<file path="config.mk">
export PLATFORM = asap7
export DESIGN_NAME = eth_rx
export DESIGN_NICKNAME = d
export VERILOG_FILES = /design/src/rtl/eth_rx_pkg.sv /design/src/rtl/eth_crc_gen.sv /design/src/rtl/eth_rx_dibit_asm.sv /design/src/rtl/eth_rx.sv
export SDC_FILE = /design/constraint.sdc
export NUM_CORES = 1
export LEC_CHECK = 0
export ABC_AREA = 0
export BUFFER_PORTS_ARGS = -buffer_cell BUFx2_ASAP7_75t_R
export CORE_UTILIZATION = 40
export CORNER = BC
export DETAILED_ROUTE_END_ITERATION = 12
export GPL_ROUTABILITY_DRIVEN = 0
export HOLD_SLACK_MARGIN = 5.0
export PLACE_DENSITY = 0.65
export SYNTH_ARGS = -nofsm -noshare
export SYNTH_HDL_FRONTEND = slang
export SYNTH_SLANG_ARGS = --single-unit
</file>
<file path="constraint.sdc">
# times in ps, capacitances in fF
create_clock -name Clk -period 370 [get_ports Clk]
set_input_delay 18.5 -clock Clk [delete_from_list [all_inputs] [get_ports Clk]]
set_output_delay 18.5 -clock Clk [all_outputs]
set_load 5 [all_outputs]
</file>
<file path="src/rtl/eth_rx_pkg.sv">
// eth_rx_pkg: FSM states and framing constants shared by the RMII receive path
package eth_rx_pkg;
  typedef enum logic [2:0] {IDLE, PREAMBLE, HEADER, PAYLOAD, DROP} state_t;
  localparam int MII_WIDTH = 2;
  localparam logic [MII_WIDTH-1:0] PRE_DIBIT = 2'b01;
  localparam logic [MII_WIDTH-1:0] SFD_DIBIT = 2'b11;
  localparam logic [47:0] BCAST_ADDR = 48'hFFFF_FFFF_FFFF;
  localparam int DST_LEN = 6;
  localparam int HDR_LEN = 14;
  localparam int FCS_LEN = 4;
  localparam int MIN_FRAME = 18;
endpackage

</file>
<file path="src/rtl/eth_crc_gen.sv">
// eth_crc_gen: byte-wide Ethernet CRC-32; Crc_Req re-arms, Byte_Rdy folds in Byte, Crc_Out holds FCS wire bytes b0..b3 as {b0,b1,b2,b3}
module eth_crc_gen (
  input  logic        Clk,
  input  logic        Rst_n,
  input  logic        Crc_Req,
  input  logic        Byte_Rdy,
  input  logic [7:0]  Byte,
  output logic [31:0] Crc_Out
);
  localparam logic [31:0] POLY = 32'hEDB8_8320;
  logic [31:0] crc, crc_nx;
  always_comb begin
    crc_nx = crc;
    for (int i = 0; i < 8; i++) crc_nx = (crc_nx >> 1) ^ ((crc_nx[0] ^ Byte[i]) ? POLY : 32'h0);
  end
  always_ff @(posedge Clk or negedge Rst_n)
    if (!Rst_n) crc <= '1;
    else if (Crc_Req) crc <= '1;
    else if (Byte_Rdy) crc <= crc_nx;
  assign Crc_Out = {~crc[7:0], ~crc[15:8], ~crc[23:16], ~crc[31:24]};
endmodule

</file>
<file path="src/rtl/eth_rx_dibit_asm.sv">
// eth_rx_dibit_asm: LSB-dibit-first byte assembler; Byte_Done strobes while Byte holds a complete byte, Partial flags a mid-byte position
module eth_rx_dibit_asm
  import eth_rx_pkg::*;
(
  input  logic                 Clk,
  input  logic                 Rst_n,
  input  logic                 Clr,
  input  logic                 En,
  input  logic [MII_WIDTH-1:0] Rxd,
  output logic [7:0]           Byte,
  output logic                 Byte_Done,
  output logic                 Partial
);
  logic [1:0] cnt;
  assign Partial = cnt != 2'd0;
  always_ff @(posedge Clk or negedge Rst_n)
    if (!Rst_n) begin
      Byte <= '0;
      cnt <= '0;
      Byte_Done <= 1'b0;
    end else begin
      Byte_Done <= En && &cnt;
      if (Clr) cnt <= '0;
      else if (En) begin
        Byte <= {Rxd, Byte[7:MII_WIDTH]};
        cnt <= cnt + 1'b1;
      end
    end
endmodule

</file>
<file path="src/rtl/eth_rx.sv">
// eth_rx: RMII receiver (Clk/Rst_n, Rxd/Crs_Dv in) -> address-filtered payload stream (Eth_Byte*), Eth_Len_Type, and frame verdict (Eth_Pkt_*)
module eth_rx
  import eth_rx_pkg::*;
#(
  parameter logic [47:0] pMAC_ADDR = 48'h020000000001,
  parameter logic        pPROMISC = 1'b0,
  parameter int          pMIN_PRE_DIBITS = 8,
  parameter int          pMAX_FRAME_BYTES = 1518
) (
  input  logic                 Clk,
  input  logic                 Rst_n,
  input  logic [MII_WIDTH-1:0] Rxd,
  input  logic                 Crs_Dv,
  output logic [7:0]           Eth_Byte,
  output logic                 Eth_Byte_Valid,
  output logic [15:0]          Eth_Len_Type,
  output logic                 Eth_Pkt_Done,
  output logic                 Eth_Pkt_Ok,
  output logic [2:0]           Eth_Pkt_Err
);
  localparam int CW = $clog2(pMAX_FRAME_BYTES + 2);
  localparam int PW = $clog2(pMIN_PRE_DIBITS + 1);
  localparam logic [PW-1:0] PRE_MIN = PW'(pMIN_PRE_DIBITS);
  localparam logic [CW-1:0] MAX_CNT = CW'(pMAX_FRAME_BYTES + 1);
  localparam logic [CW-1:0] MIN_CNT = CW'(MIN_FRAME);
  localparam logic [CW-1:0] FCS_CNT = CW'(FCS_LEN);
  localparam logic [CW-1:0] DST_END = CW'(DST_LEN - 1);
  localparam logic [CW-1:0] LEN_HI = CW'(HDR_LEN - 2);
  localparam logic [CW-1:0] HDR_END = CW'(HDR_LEN - 1);
  state_t state, state_nx;
  logic [PW-1:0] pre_cnt;
  logic [CW-1:0] byte_cnt;
  logic [3:0][7:0] dly;
  logic [39:0] dst;
  logic [7:0] rx_byte;
  logic [31:0] crc_out;
  logic [2:0] err_nx;
  logic armed, ovf, done_req, in_frame, sfd, take, emit, byte_done, partial, dst_ok, too_long, short_f;
  assign in_frame = state == HEADER || state == PAYLOAD;
  assign sfd = state == PREAMBLE && Crs_Dv && Rxd == SFD_DIBIT && pre_cnt >= PRE_MIN;
  assign take = in_frame && byte_done;
  assign emit = take && byte_cnt >= MIN_CNT;
  assign dst_ok = pPROMISC || {dst, rx_byte} == pMAC_ADDR || {dst, rx_byte} == BCAST_ADDR;
  assign too_long = byte_cnt + 1'b1 == MAX_CNT;
  assign short_f = ovf || byte_cnt < MIN_CNT;
  assign err_nx = {partial, short_f, !short_f && dly != crc_out};
  eth_rx_dibit_asm u_asm (
    .Clk, .Rst_n, .Clr(sfd), .En(in_frame && Crs_Dv), .Rxd,
    .Byte(rx_byte), .Byte_Done(byte_done), .Partial(partial)
  );
  eth_crc_gen u_crc (
    .Clk, .Rst_n, .Crc_Req(sfd), .Byte_Rdy(take && byte_cnt >= FCS_CNT),
    .Byte(dly[3]), .Crc_Out(crc_out)
  );
  always_ff @(posedge Clk or negedge Rst_n)
    if (!Rst_n) state <= IDLE;
    else state <= state_nx;
  // armed stays low until carrier has been seen idle, so a reset released mid-frame is treated as false carrier
  always_comb begin
    state_nx = state;
    case (state)
      IDLE: state_nx = !Crs_Dv ? IDLE : (armed && Rxd == PRE_DIBIT) ? PREAMBLE : DROP;
      PREAMBLE: state_nx = !Crs_Dv ? IDLE : sfd ? HEADER : Rxd == PRE_DIBIT ? PREAMBLE : DROP;
      HEADER, PAYLOAD: state_nx = !Crs_Dv ? IDLE : !take ? state : too_long ? DROP :
                                  (byte_cnt == DST_END && !dst_ok) ? DROP : byte_cnt == HDR_END ? PAYLOAD : state;
      default: state_nx = Crs_Dv ? DROP : IDLE;
    endcase
  end
  always_ff @(posedge Clk or negedge Rst_n)
    if (!Rst_n) begin
      pre_cnt <= '0;
      byte_cnt <= '0;
      dly <= '0;
      dst <= '0;
      armed <= 1'b0;
      ovf <= 1'b0;
      done_req <= 1'b0;
      Eth_Byte <= '0;
      Eth_Byte_Valid <= 1'b0;
      Eth_Len_Type <= '0;
      Eth_Pkt_Done <= 1'b0;
      Eth_Pkt_Ok <= 1'b0;
      Eth_Pkt_Err <= '0;
    end else begin
      armed <= armed | ~Crs_Dv;
      pre_cnt <= state == IDLE ? PW'(1) : pre_cnt + PW'(pre_cnt != PRE_MIN);
      byte_cnt <= sfd ? '0 : byte_cnt + CW'(take);
      ovf <= (ovf && !done_req && !sfd) || (take && too_long);
      done_req <= (in_frame || (state == DROP && ovf)) && !Crs_Dv;
      Eth_Pkt_Done <= done_req;
      Eth_Pkt_Ok <= done_req && err_nx == 3'b000;
      Eth_Pkt_Err <= done_req ? err_nx : 3'b000;
      Eth_Byte_Valid <= emit;
      if (emit) Eth_Byte <= dly[3];
      if (take) begin
        dly <= {dly[2:0], rx_byte};
        dst <= {dst[31:0], rx_byte};
      end
      if (take && byte_cnt == LEN_HI) Eth_Len_Type[15:8] <= rx_byte;
      if (take && byte_cnt == HDR_END) Eth_Len_Type[7:0] <= rx_byte;
    end
endmodule
</file>
==> results of run 1 <==
## cells in the mapped netlist
master	number	area share
OAI22x1	1	0.0014
TIEHIx1	1	0.00041
DFFASRHQNx1	134	0.48
NAND3x1	2	0.0030
OR3x1	13	0.011
AND5x1	6	0.0066
AOI21x1	77	0.084
XOR2x2	7	0.011
AND2x2	56	0.046
OR2x2	5	0.0041
AO21x1	7	0.0058
AO22x1	1	0.0012
AOI211x1	1	0.0016
XNOR2x2	86	0.13
AND3x2	1	0.00096
OR5x1	3	0.0033
INVx4	1	0.00082
OR3x2	1	0.00096
BUFx2	34	0.023
OA211x2	4	0.0044
AND4x1	12	0.012
XNOR2x1	5	0.0082
OAI21x1	7	0.0077
NAND2x1	32	0.026
INVx1	46	0.019
BUFx3	3	0.0025
AND3x1	45	0.037
NOR2x1	18	0.015
AO222x2	1	0.0016
OA21x2	31	0.030
OR4x1	24	0.023
AOI22x1	1	0.0014
AO32x1	1	0.0011
## worst max-delay path, cell delays in order, from the launching register on
cell         delay, ps
DFFASRHQNx1         55
AND5x1              39
AND4x1              28
NOR2x1              37
BUFx6f              33
AO21x1              21
NAND2x1              8
## logic make-up after synthesis
kind of cell | Yosys count | synth area share
flops | 134 | 0.477
other cells | 1 | 0.000411
buf+inv | 84 | 0.0455
compound gates | 132 | 0.140
simple gates | 218 | 0.188
xor+xnor | 98 | 0.148
## stage by stage
| stage | power, W | utilization | worst slack (ps) | instance area [µm²] | hold slack, ps |
|---|---|---|---|---|---|
| 2_1_floorplan | 0.000442 | - | 139 | 112 | -7.29 |
| 3_3_place_gp | 0.000460 | 0.442 | 131 | 116 | 29.1 |
| 3_5_place_dp | 0.000460 | 0.442 | 130 | 116 | 30.4 |
| 4_1_cts | 0.00107 | 0.469 | 126 | 124 | 5.16 |
| 5_1_grt | 0.00109 | 0.469 | 119 | 124 | 7.78 |
| 6_report | 0.00106 | 0.469 | 124 | 124 | 8.67 |
## cell type report
class                   count  area, µm²  share of cell area
tie cells                 134       5.86              0.0474
repair buffers             58       4.49              0.0363
clock inverters            10       1.59              0.0129
clock buffers              22       4.53              0.0367
inverters                  47       2.10              0.0170
multi-input cells         448       50.8               0.411
well taps                 120       3.50              0.0283
flip-flops and latches    134       50.8               0.411
## sequential cells by signal (all words and copies together), names as in the netlist, 2 cells and up
register,flops
byte_cnt,11
u_asm.Byte,8
Eth_Len_Type,16
pre_cnt,4
Eth_Byte,8
state,3
u_crc.crc,32
Eth_Pkt_Err,3
u_asm.cnt,2
dst,40
## power by group through the flow
| stage | Combinational, W | Sequential, W | Clock, W |
|---|---|---|---|
| 5_1_grt | 0.0000749 | 0.000385 | 0.000631 |
| 3_5_place_dp | 0.0000675 | 0.000393 | 0 |
| 3_3_place_gp | 0.0000671 | 0.000393 | 0 |
| 4_1_cts | 0.0000703 | 0.000385 | 0.000616 |
| 6_report | 0.0000707 | 0.000385 | 0.000609 |
| 2_1_floorplan | 0.0000509 | 0.000391 | 0 |
## layer usage
layer	wire length, µm	GRT usage	up-vias
M7	0	0	-
M6	0	0	0
M5	34	0.0160	0
M4	122	0.0170	37
M3	987	0.140	279
M2	837	0.181	3856
M1	-	-	2437
## final timing paths
| check | depth (start not counted) | slack, ps | end | start |
|---|---|---|---|---|
| max in group asynchronous | 5 | 283 | dst[24] | Rst_n |
| min in group Clk | 5 | 9 | u_asm.Byte[6] | Rxd[0] |
| hold reg to reg | 1 | 39 | Eth_Pkt_Err[2] | done_req |
| setup reg to reg | 6 | 124 | u_crc.crc[5] | byte_cnt[5] |
| setup / recovery | 6 | 124 | u_crc.crc[5] | byte_cnt[5] |
| hold / removal | 4 | 9 | dst[8] | Rst_n |
## repair_timing
item / CTS / global route
endpoints found under the hold margin: 34 / 1
setup buffers: 0 / 0
hold buffers: 14 / 1
gates resized for setup: 0 / 0
==> metrics.csv, run 1 <==
stage;metric;value;unit
outcome;outcome;finished, final reports clean;
global_route;gr usage total;0.0719;
clocking;Skew-Pair Late Insertion Delay;63;ps
route;Antenna Nets Post-Route;0;
cells_and_area;proportion of layout cells with a drive suffix above 1;0.332;
cells_and_area;most frequent cells in the layout;DFFASRHQNx1, TIEHIx1, XNOR2x2;
synthesis;Seq/Total Area, Yosys;0.477;
sta;Setup TNS;0;ps
route;WL/cell;2.03;µm
global_route;vias in the first global route;5837;
synthesis;Synth Warn #;1;
worst_setup_path;CP Data Arrival Time;293;ps
sta;final hold violations;0;
global_route;first-pass GRT wire length;3120;µm
flow_run;MaxCap Viol Count;0;
sta;clock skew;5.28;ps
floorplan;die area;335;µm²
sta;final period utilization;0.664;
clocking;CTS Sinks;134;
power_and_ir_drop;Gate power share;0.066;
power_and_ir_drop;net switching power figure;0.000303;W
sta;crit path time final;246;ps
clocking;CTS tree;done;
placed_design;placed insts;926;
route;DRC Markers;0;
clocking;htree depth;4;
floorplan;Die Span X;18.3;µm
worst_setup_path;Worst Path Required;417;ps
floorplan;Chip Height;18.3;µm
power_and_ir_drop;Pint;0.000761;W
placed_design;DP HPWL;1390;µm
power_and_ir_drop;VDD IR max;4880;µV
clocking;Root Driver;BUFx4;
worst_setup_path;Crit Path Category;flip-flop to flip-flop;
power_and_ir_drop;Switching Fraction;0.285;
cells_and_area;Filler Cell Count;1286;
clocking;Clock transition at path regs;12;ps
synthesis;Mean Syn Cell Area;0.160;µm²
route;drt total wl;1980;µm
floorplan;# rows;60;
power_and_ir_drop;Seq pwr share;0.361;
floorplan;core box area;263;µm²
sta;# setup viols final;0;
worst_setup_path;CP Max Fanout;13;
placed_design;Port Buffers;34;
sta;Tightest Pin Transition;161;ps
floorplan;IO Pins;35;
power_and_ir_drop;power share of the clock group;0.572;
sta;count of pins over their slew limit;0;
synthesis;synthesized cell area;106;µm²
global_route;grt ovf;0;
cells_and_area;Finished Layout Cells;973;
synthesis;register bit total from synthesis;134;
route;Vias;6609;
cells_and_area;diode count;0;
worst_setup_path;nature of the critical path endpoint;flip-flop;
power_and_ir_drop;leakage power;71.4;nW
sta;RSZ-0062 raised after global routing;no;
route;initial DRC count;171;
clocking;CTS Buffer Depth;2;
cells_and_area;Area Overhead vs Synth;16.2;%
synthesis;Post-Syn Instances;667;
floorplan;Initial Utilization;0.404;
global_route;pin count of the biggest net entering global routing;58;
cells_and_area;layout net count;845;
sta;slew margin rel.;0.497;
sta;Fmax;4070;MHz
worst_setup_path;crit start category;flip-flop;
clocking;total CTS buffers;17;
power_and_ir_drop;pwr dens;8610;nW/µm²
synthesis;Yosys cell types;33;
worst_hold_path;HP Class;primary input to async pin;
route;drt first pass iters;4;
route;vias per cell;6.79;
No activity file was read; power rests on OpenSTA's default activity.
==> run 2, diff against run 1 <==
Settings changed: ABC_AREA 0 to 1, PLACE_DENSITY 0.65 to 0.67.
Clock period 370 ps to 200 ps, I/O delays scaled along.
==> run 2 against run 1 <==
The run now ends with setup timing unresolved; clock power is 71% higher; synthesized cell count up 19%; combinational power rose to 3.6 times the previous value; final area increased by 17%; hold slack worse by 2.6 ps; utilization rose by 4.6 points; clock-buffer cell count is 3 lower; critical path type unchanged; largest cell class is now multi-input combinational cells.
==> metrics.csv, run 2 <==
stage;metric;value;unit
floorplan;Die Span X;18.8;µm
floorplan;die area;354;µm²
power_and_ir_drop;Seq pwr share;0.363;
synthesis;synthesized cell area;113;µm²
floorplan;core box area;281;µm²
global_route;vias in the first global route;7227;
power_and_ir_drop;pwr dens;14000;nW/µm²
global_route;first-pass GRT wire length;3740;µm
cells_and_area;layout net count;1118;
synthesis;synth top area cells;DFFASRHQNx1, NOR2x1, XOR2x2;
clocking;CTS Sinks;134;
sta;slew margin rel.;0.453;
sta;setup ws final;-7.43;ps
synthesis;Synth Warn #;1;
synthesis;Adder-Cell Fraction of Synth Area;0;
worst_hold_path;HP Class;primary input to async pin;
cells_and_area;post-layout util;0.516;
route;vias per cell;6.39;
sta;RSZ-0062 raised after global routing;yes;
route;drt total wl;2390;µm
floorplan;IO Pins;35;
worst_setup_path;CP Data Arrival Time;254;ps
cells_and_area;Area Overhead vs Synth;28.1;%
global_route;pin count of the biggest net entering global routing;63;
route;initial DRC count;203;
placed_design;Port Buffers;34;
sta;# setup viols final;14;
synthesis;simple logic cell fraction of the synthesized area;0.217;
placed_design;DP HPWL;1770;µm
worst_setup_path;Crit Path Category;flip-flop to flip-flop;
synthesis;Seq/Total Area, Yosys;0.449;
global_route;gr usage total;0.0827;
cells_and_area;Biggest register;dst;
cells_and_area;proportion of layout cells with a drive suffix above 1;0.322;
outcome;outcome;finished with violations;
route;WL/cell;1.92;µm
synthesis;Yosys cell types;29;
worst_setup_path;crit start category;flip-flop;
synthesis;Primary FF master, synth;DFFASRHQNx1;
clocking;Clock transition at path regs;12;ps
outcome;failing checks;setup timing;
sta;final period utilization;1.04;
power_and_ir_drop;Pint;0.00139;W
power_and_ir_drop;net switching power figure;0.000640;W
power_and_ir_drop;VDD IR max;7240;µV
clocking;CTS tree;done;
clocking;total CTS buffers;17;
synthesis;top cells by count, synth;DFFASRHQNx1, NOR2x1, INVx1, AO21x1, XOR2x2;
sta;final hold violations;0;
worst_setup_path;cells on worst reg2reg path;6;
route;drt first pass iters;4;
route;Vias;7983;
synthesis;share of the synthesized area in the top cell type;0.449;
synthesis;Compound-Gate Fraction of Synth Area;0.139;
power_and_ir_drop;Switching Fraction;0.314;
clocking;CTS Buffer Depth;2;
flow_run;MaxCap Viol Count;0;
sta;count of pins over their slew limit;0;
route;DRC Markers;0;
clocking;Root Driver;BUFx4;
sta;clock skew;5.49;ps
floorplan;# rows;62;
synthesis;xor and xnor area share after synthesis;0.124;
sta;WHS;6.05;ps
cells_and_area;most frequent cells in the layout;DFFASRHQNx1, TIEHIx1, NOR2x1;
synthesis;largest family of logic cells by synthesized area;simple AND/OR/NAND/NOR gates;
global_route;grt ovf;0;
synthesis;ys async rst share;1.00;
synthesis;Yosys top cell by area;DFFASRHQNx1;
sta;Setup TNS;-59.1;ps
synthesis;Mean Syn Cell Area;0.143;µm²
worst_setup_path;CP Max Fanout;4;
cells_and_area;max reg flops;40;
clocking;htree depth;4;
power_and_ir_drop;power share of the clock group;0.512;
power_and_ir_drop;Gate power share;0.125;
sta;crit path time final;207;ps
power_and_ir_drop;leakage power;96.2;nW
route;Antenna Nets Post-Route;0;
cells_and_area;diode count;0;
floorplan;Initial Utilization;0.403;
synthesis;Post-Syn Instances;793;
synthesis;register bit total from synthesis;134;
floorplan;Chip Height;18.8;µm
worst_setup_path;nature of the critical path endpoint;flip-flop;
sta;Fmax;4820;MHz
cells_and_area;Largest regs;dst: 40 flops, u_crc.crc: 32 flops, Eth_Len_Type: 16 flops;
sta;Tightest Pin Transition;175;ps
clocking;Skew-Pair Late Insertion Delay;64;ps
worst_setup_path;Worst Path Required;247;ps
[run 2: worst paths after layout]
kind | startpoint | slack (ps) | to
max in group asynchronous | Rst_n | 91 | u_crc.crc[16]
worst max-delay path | dst[25] | -7 | u_crc.crc[14]
worst min-delay path | Rst_n | 6 | u_crc.crc[15]
worst max register to register | dst[25] | -7 | u_crc.crc[14]
min in group Clk | Rxd[0] | 10 | u_asm.Byte[6]
worst min register to register | u_crc.crc[16] | 43 | u_crc.crc[16]
[run 2: worst max-delay path: stages (launching register included)]
cell and delay (ps):
DFFASRHQNx1 45, XOR2x2 34, XOR2x2 31, XNOR2x2 27
XOR2x2 24, XOR2x2 20, AOI22x1 10
[run 2: power by group through the flow]
stage	Clock, W	Sequential [W]	Combinational (W)
2_1_floorplan	0	0.000753	0.000174
3_3_place_gp	0	0.000755	0.000235
3_5_place_dp	0	0.000755	0.000237
4_1_cts	0.00105	0.000740	0.000246
5_1_grt	0.00109	0.000740	0.000267
6_report	0.00104	0.000739	0.000253
[run 2: area by class of cell]
| cell class | count | area [µm²] |
|---|---|---|
| tie | 134 | 5.86 |
| clock inverter | 12 | 1.33 |
| tap | 124 | 3.62 |
| inverter | 120 | 5.31 |
| multi-input combinational | 502 | 55.4 |
| fill | 1446 | 136 |
| clock buffer | 19 | 3.83 |
| timing repair buffer | 204 | 18.9 |
| sequential | 134 | 50.8 |
[run 2: cell families after synthesis]
logic type	after synthesis
simple gates	267
buf+inv	156
compound gates	148
other cells	1
flops	134
xor+xnor	87
[run 2: routing by layer]
metal | wire (µm) | up-vias | global-route usage
M5 | 29 | 0 | 0.0139
M7 | 0 | - | 0
M4 | 176 | 38 | 0.0159
M2 | 924 | 4545 | 0.198
M6 | 0 | 0 | 0
M1 | - | 3011 | -
M3 | 1260 | 389 | 0.174
[run 2: stage by stage]
stage / std cells / setup slack (ps) / area, µm² / total power (W)
floorplan: 926 / -26.6 / 120 / 0.000927
global placement: 1172 / -4.19 / 135 / 0.000990
detailed placement: 1172 / -7.46 / 135 / 0.000992
CTS: 1236 / -6.12 / 143 / 0.00204
global route: 1249 / -11.5 / 145 / 0.00209
finish: 1249 / -7.43 / 145 / 0.00203
[run 2: what timing repair did]
action	CTS	global route
setup buffers	16	14
gates resized for setup	11	19
pin swaps	23	25
hold endpoints to repair	122	0
hold buffers	17	0
cloned	0	2
endpoints found under the setup margin	17	39
==> run 3, diff against run 2 <==
Clock period 200 ps to 189 ps, I/O delays scaled along.
==> run 3 against run 2 <==
The flow still finishes with violations (setup timing); fmax grew 0.34%; combinational power increased by 17%; via count rose by 1.5%; setup slack worse by 10 ps; clock-buffer cell count up 1; global-route usage increased by 0.13 points; sequential cell count unchanged; critical path type unchanged; largest power group unchanged; first-iteration DRC count fell by 24%.
==> metrics.csv, run 3 (synthesized netlist as in run 2, its figures left out) <==
stage;metric;value;unit
outcome;outcome;finished with violations;
outcome;failing checks;setup timing;
placed_design;Port Buffers;34;
cells_and_area;commonest non-fill, non-tap cell in the layout;BUFx3;
floorplan;Initial Utilization;0.403;
worst_setup_path;Critical Path, Cell by Cell;XOR2x2 > XOR2x2 > XNOR2x2 > XOR2x1 > OA21x2 > AOI22x1;
clocking;Skew-Pair Late Insertion Delay;63;ps
power_and_ir_drop;Pint;0.00149;W
cells_and_area;Area Overhead vs Synth;34.6;%
cells_and_area;Biggest register;dst;
sta;slew margin rel.;0.659;
worst_setup_path;Most common cell on crit path;XOR2x2;
route;WL/cell;1.89;µm
power_and_ir_drop;leakage power;106;nW
route;drt total wl;2470;µm
sta;setup ws final;-17.7;ps
clocking;CTS Sinks;134;
worst_setup_path;Slowest-stage cell, CP;DFFASRHQNx1;
cells_and_area;diode count;0;
worst_setup_path;Crit Path Category;flip-flop to flip-flop;
cells_and_area;layout net count;1175;
cells_and_area;proportion of layout cells with a drive suffix above 1;0.370;
cells_and_area;multi-input logic area;56.6;µm²
sta;crit path time final;207;ps
clocking;total CTS buffers;17;
power_and_ir_drop;power share of the clock group;0.505;
route;vias per cell;6.20;
flow_run;MaxCap Viol Count;0;
cells_and_area;FF+latch area;50.8;µm²
cells_and_area;post-layout util;0.542;
cells_and_area;Filler Cell Count;1411;
route;DRC Markers;0;
route;Antenna Nets Post-Route;0;
floorplan;core box area;281;µm²
power_and_ir_drop;VDD IR max;8180;µV
clocking;CTS tree;done;
power_and_ir_drop;net switching power figure;0.000689;W
worst_setup_path;crit-path max cell delay;45;ps
route;drt first pass iters;4;
floorplan;Die Span X;18.8;µm
sta;Fmax;4840;MHz
sta;Tightest Pin Transition;109;ps
sta;final hold violations;0;
cells_and_area;most frequent cells in the layout;BUFx3, DFFASRHQNx1, TIEHIx1;
floorplan;# rows;62;
floorplan;die area;354;µm²
clocking;htree depth;4;
cells_and_area;max reg flops;40;
sta;RSZ-0062 raised after global routing;yes;
sta;# setup viols final;54;
power_and_ir_drop;Seq pwr share;0.359;
worst_setup_path;crit path buf inv count;0;
worst_setup_path;CP Data Arrival Time;253;ps
cells_and_area;Finished Layout Cells;1307;
power_and_ir_drop;pwr dens;14300;nW/µm²
worst_setup_path;critical path's top delay family;XOR/XNOR gates;
sta;WHS;11.9;ps
worst_setup_path;crit start category;flip-flop;
power_and_ir_drop;Power, Total;0.00218;W
global_route;pin count of the biggest net entering global routing;41;
worst_setup_path;CP Max Fanout;4;
cells_and_area;Largest regs;dst: 40 flops, u_crc.crc: 32 flops, Eth_Len_Type: 16 flops;
sta;count of pins over their slew limit;0;
sta;final period utilization;1.09;
global_route;first-pass GRT wire length;3830;µm
worst_setup_path;nature of the critical path endpoint;flip-flop;
global_route;vias in the first global route;7547;
sta;clock skew;5.00;ps
clocking;CTS Buffer Depth;2;
placed_design;DP HPWL;1850;µm
power_and_ir_drop;Gate power share;0.136;
route;Vias;8105;
worst_hold_path;HP Class;primary input to flip-flop;
global_route;grt ovf;0;
floorplan;IO Pins;35;
clocking;Root Driver;BUFx4;
floorplan;Chip Height;18.8;µm
route;initial DRC count;155;
power_and_ir_drop;Switching Fraction;0.316;
clocking;Clock transition at path regs;13;ps
worst_setup_path;Worst Path Required;235;ps
placed_design;placed insts;1217;
global_route;gr usage total;0.0840;
[run 3: cell types whose count changed in the layout (fill, tap and decap cells not counted), moves of 3 or more]
cell    delta
BUFx3     +43
BUFx6f    +11
NOR2x1    -10
NOR2x2    +10
INVx1      -7
INVx2      +5
AND3x2     -3
AND3x4     +3
[run 3: path summary, 6_finish.rpt]
check | start | endpoint | slack (ps) | depth (start not counted)
worst max-delay path | u_crc.crc[0] | u_crc.crc[19] | -18 | 6
worst min-delay path | Rxd[0] | u_asm.Byte[6] | 12 | 6
worst max register to register | u_crc.crc[0] | u_crc.crc[19] | -18 | 6
worst min register to register | Eth_Len_Type[9] | Eth_Len_Type[9] | 47 | 2
max in group asynchronous | Rst_n | dst[35] | 82 | 8
min in group asynchronous | Rst_n | Eth_Len_Type[6] | 13 | 6
[run 3: what timing repair did]
action	in CTS	in global routing
gates cloned	2	2
setup buffers	27	12
endpoints found under the hold margin	133	0
endpoints found under the setup margin	76	90
hold buffers	18	0
pin swaps	47	54
gates resized for setup	33	39
[run 3: metal layers]
layer	routed length [µm]	vias to the layer above	track usage
M4	196	49	0.0178
M2	939	4532	0.193
M5	46	0	0.0166
M3	1290	398	0.180
M6	0	0	0
M1	-	3126	-
M7	0	-	0
[run 3: power groups by stage]
stage | Sequential [W] | Clock [W] | Combinational, W
2_1_floorplan | 0.000796 | 0 | 0.000185
3_3_place_gp | 0.000801 | 0 | 0.000262
6_report | 0.000782 | 0.00110 | 0.000297
3_5_place_dp | 0.000802 | 0 | 0.000263
5_1_grt | 0.000783 | 0.00114 | 0.000313
4_1_cts | 0.000782 | 0.00111 | 0.000291
[run 3: per-stage QoR]
step                setup slack, ps  TNS (ps)  instance area, µm²
floorplan                     -37.5      -482                 120
global placement              -14.5      -323                 139
detailed placement            -18.1      -389                 139
CTS                           -17.9      -313                 150
global route                  -22.6      -720                 152
finish                        -17.7      -445                 152
[run 3: worst reg2reg max path, stage delays in order, from the launching register on]
cell and delay (ps):
DFFASRHQNx1 45, XOR2x2 35, XOR2x2 31, XNOR2x2 30, XOR2x1 21, OA21x2 19, AOI22x1 10
[run 3: area by class of cell]
| type | instances | share of cell area |
|---|---|---|
| clock buffer | 20 | 0.0253 |
| timing repair buffer | 261 | 0.164 |
| sequential | 134 | 0.333 |
| inverter | 120 | 0.0357 |
| multi-input combinational | 502 | 0.371 |
| clock inverter | 12 | 0.00880 |
| tie | 134 | 0.0385 |
| tap | 124 | 0.0237 |
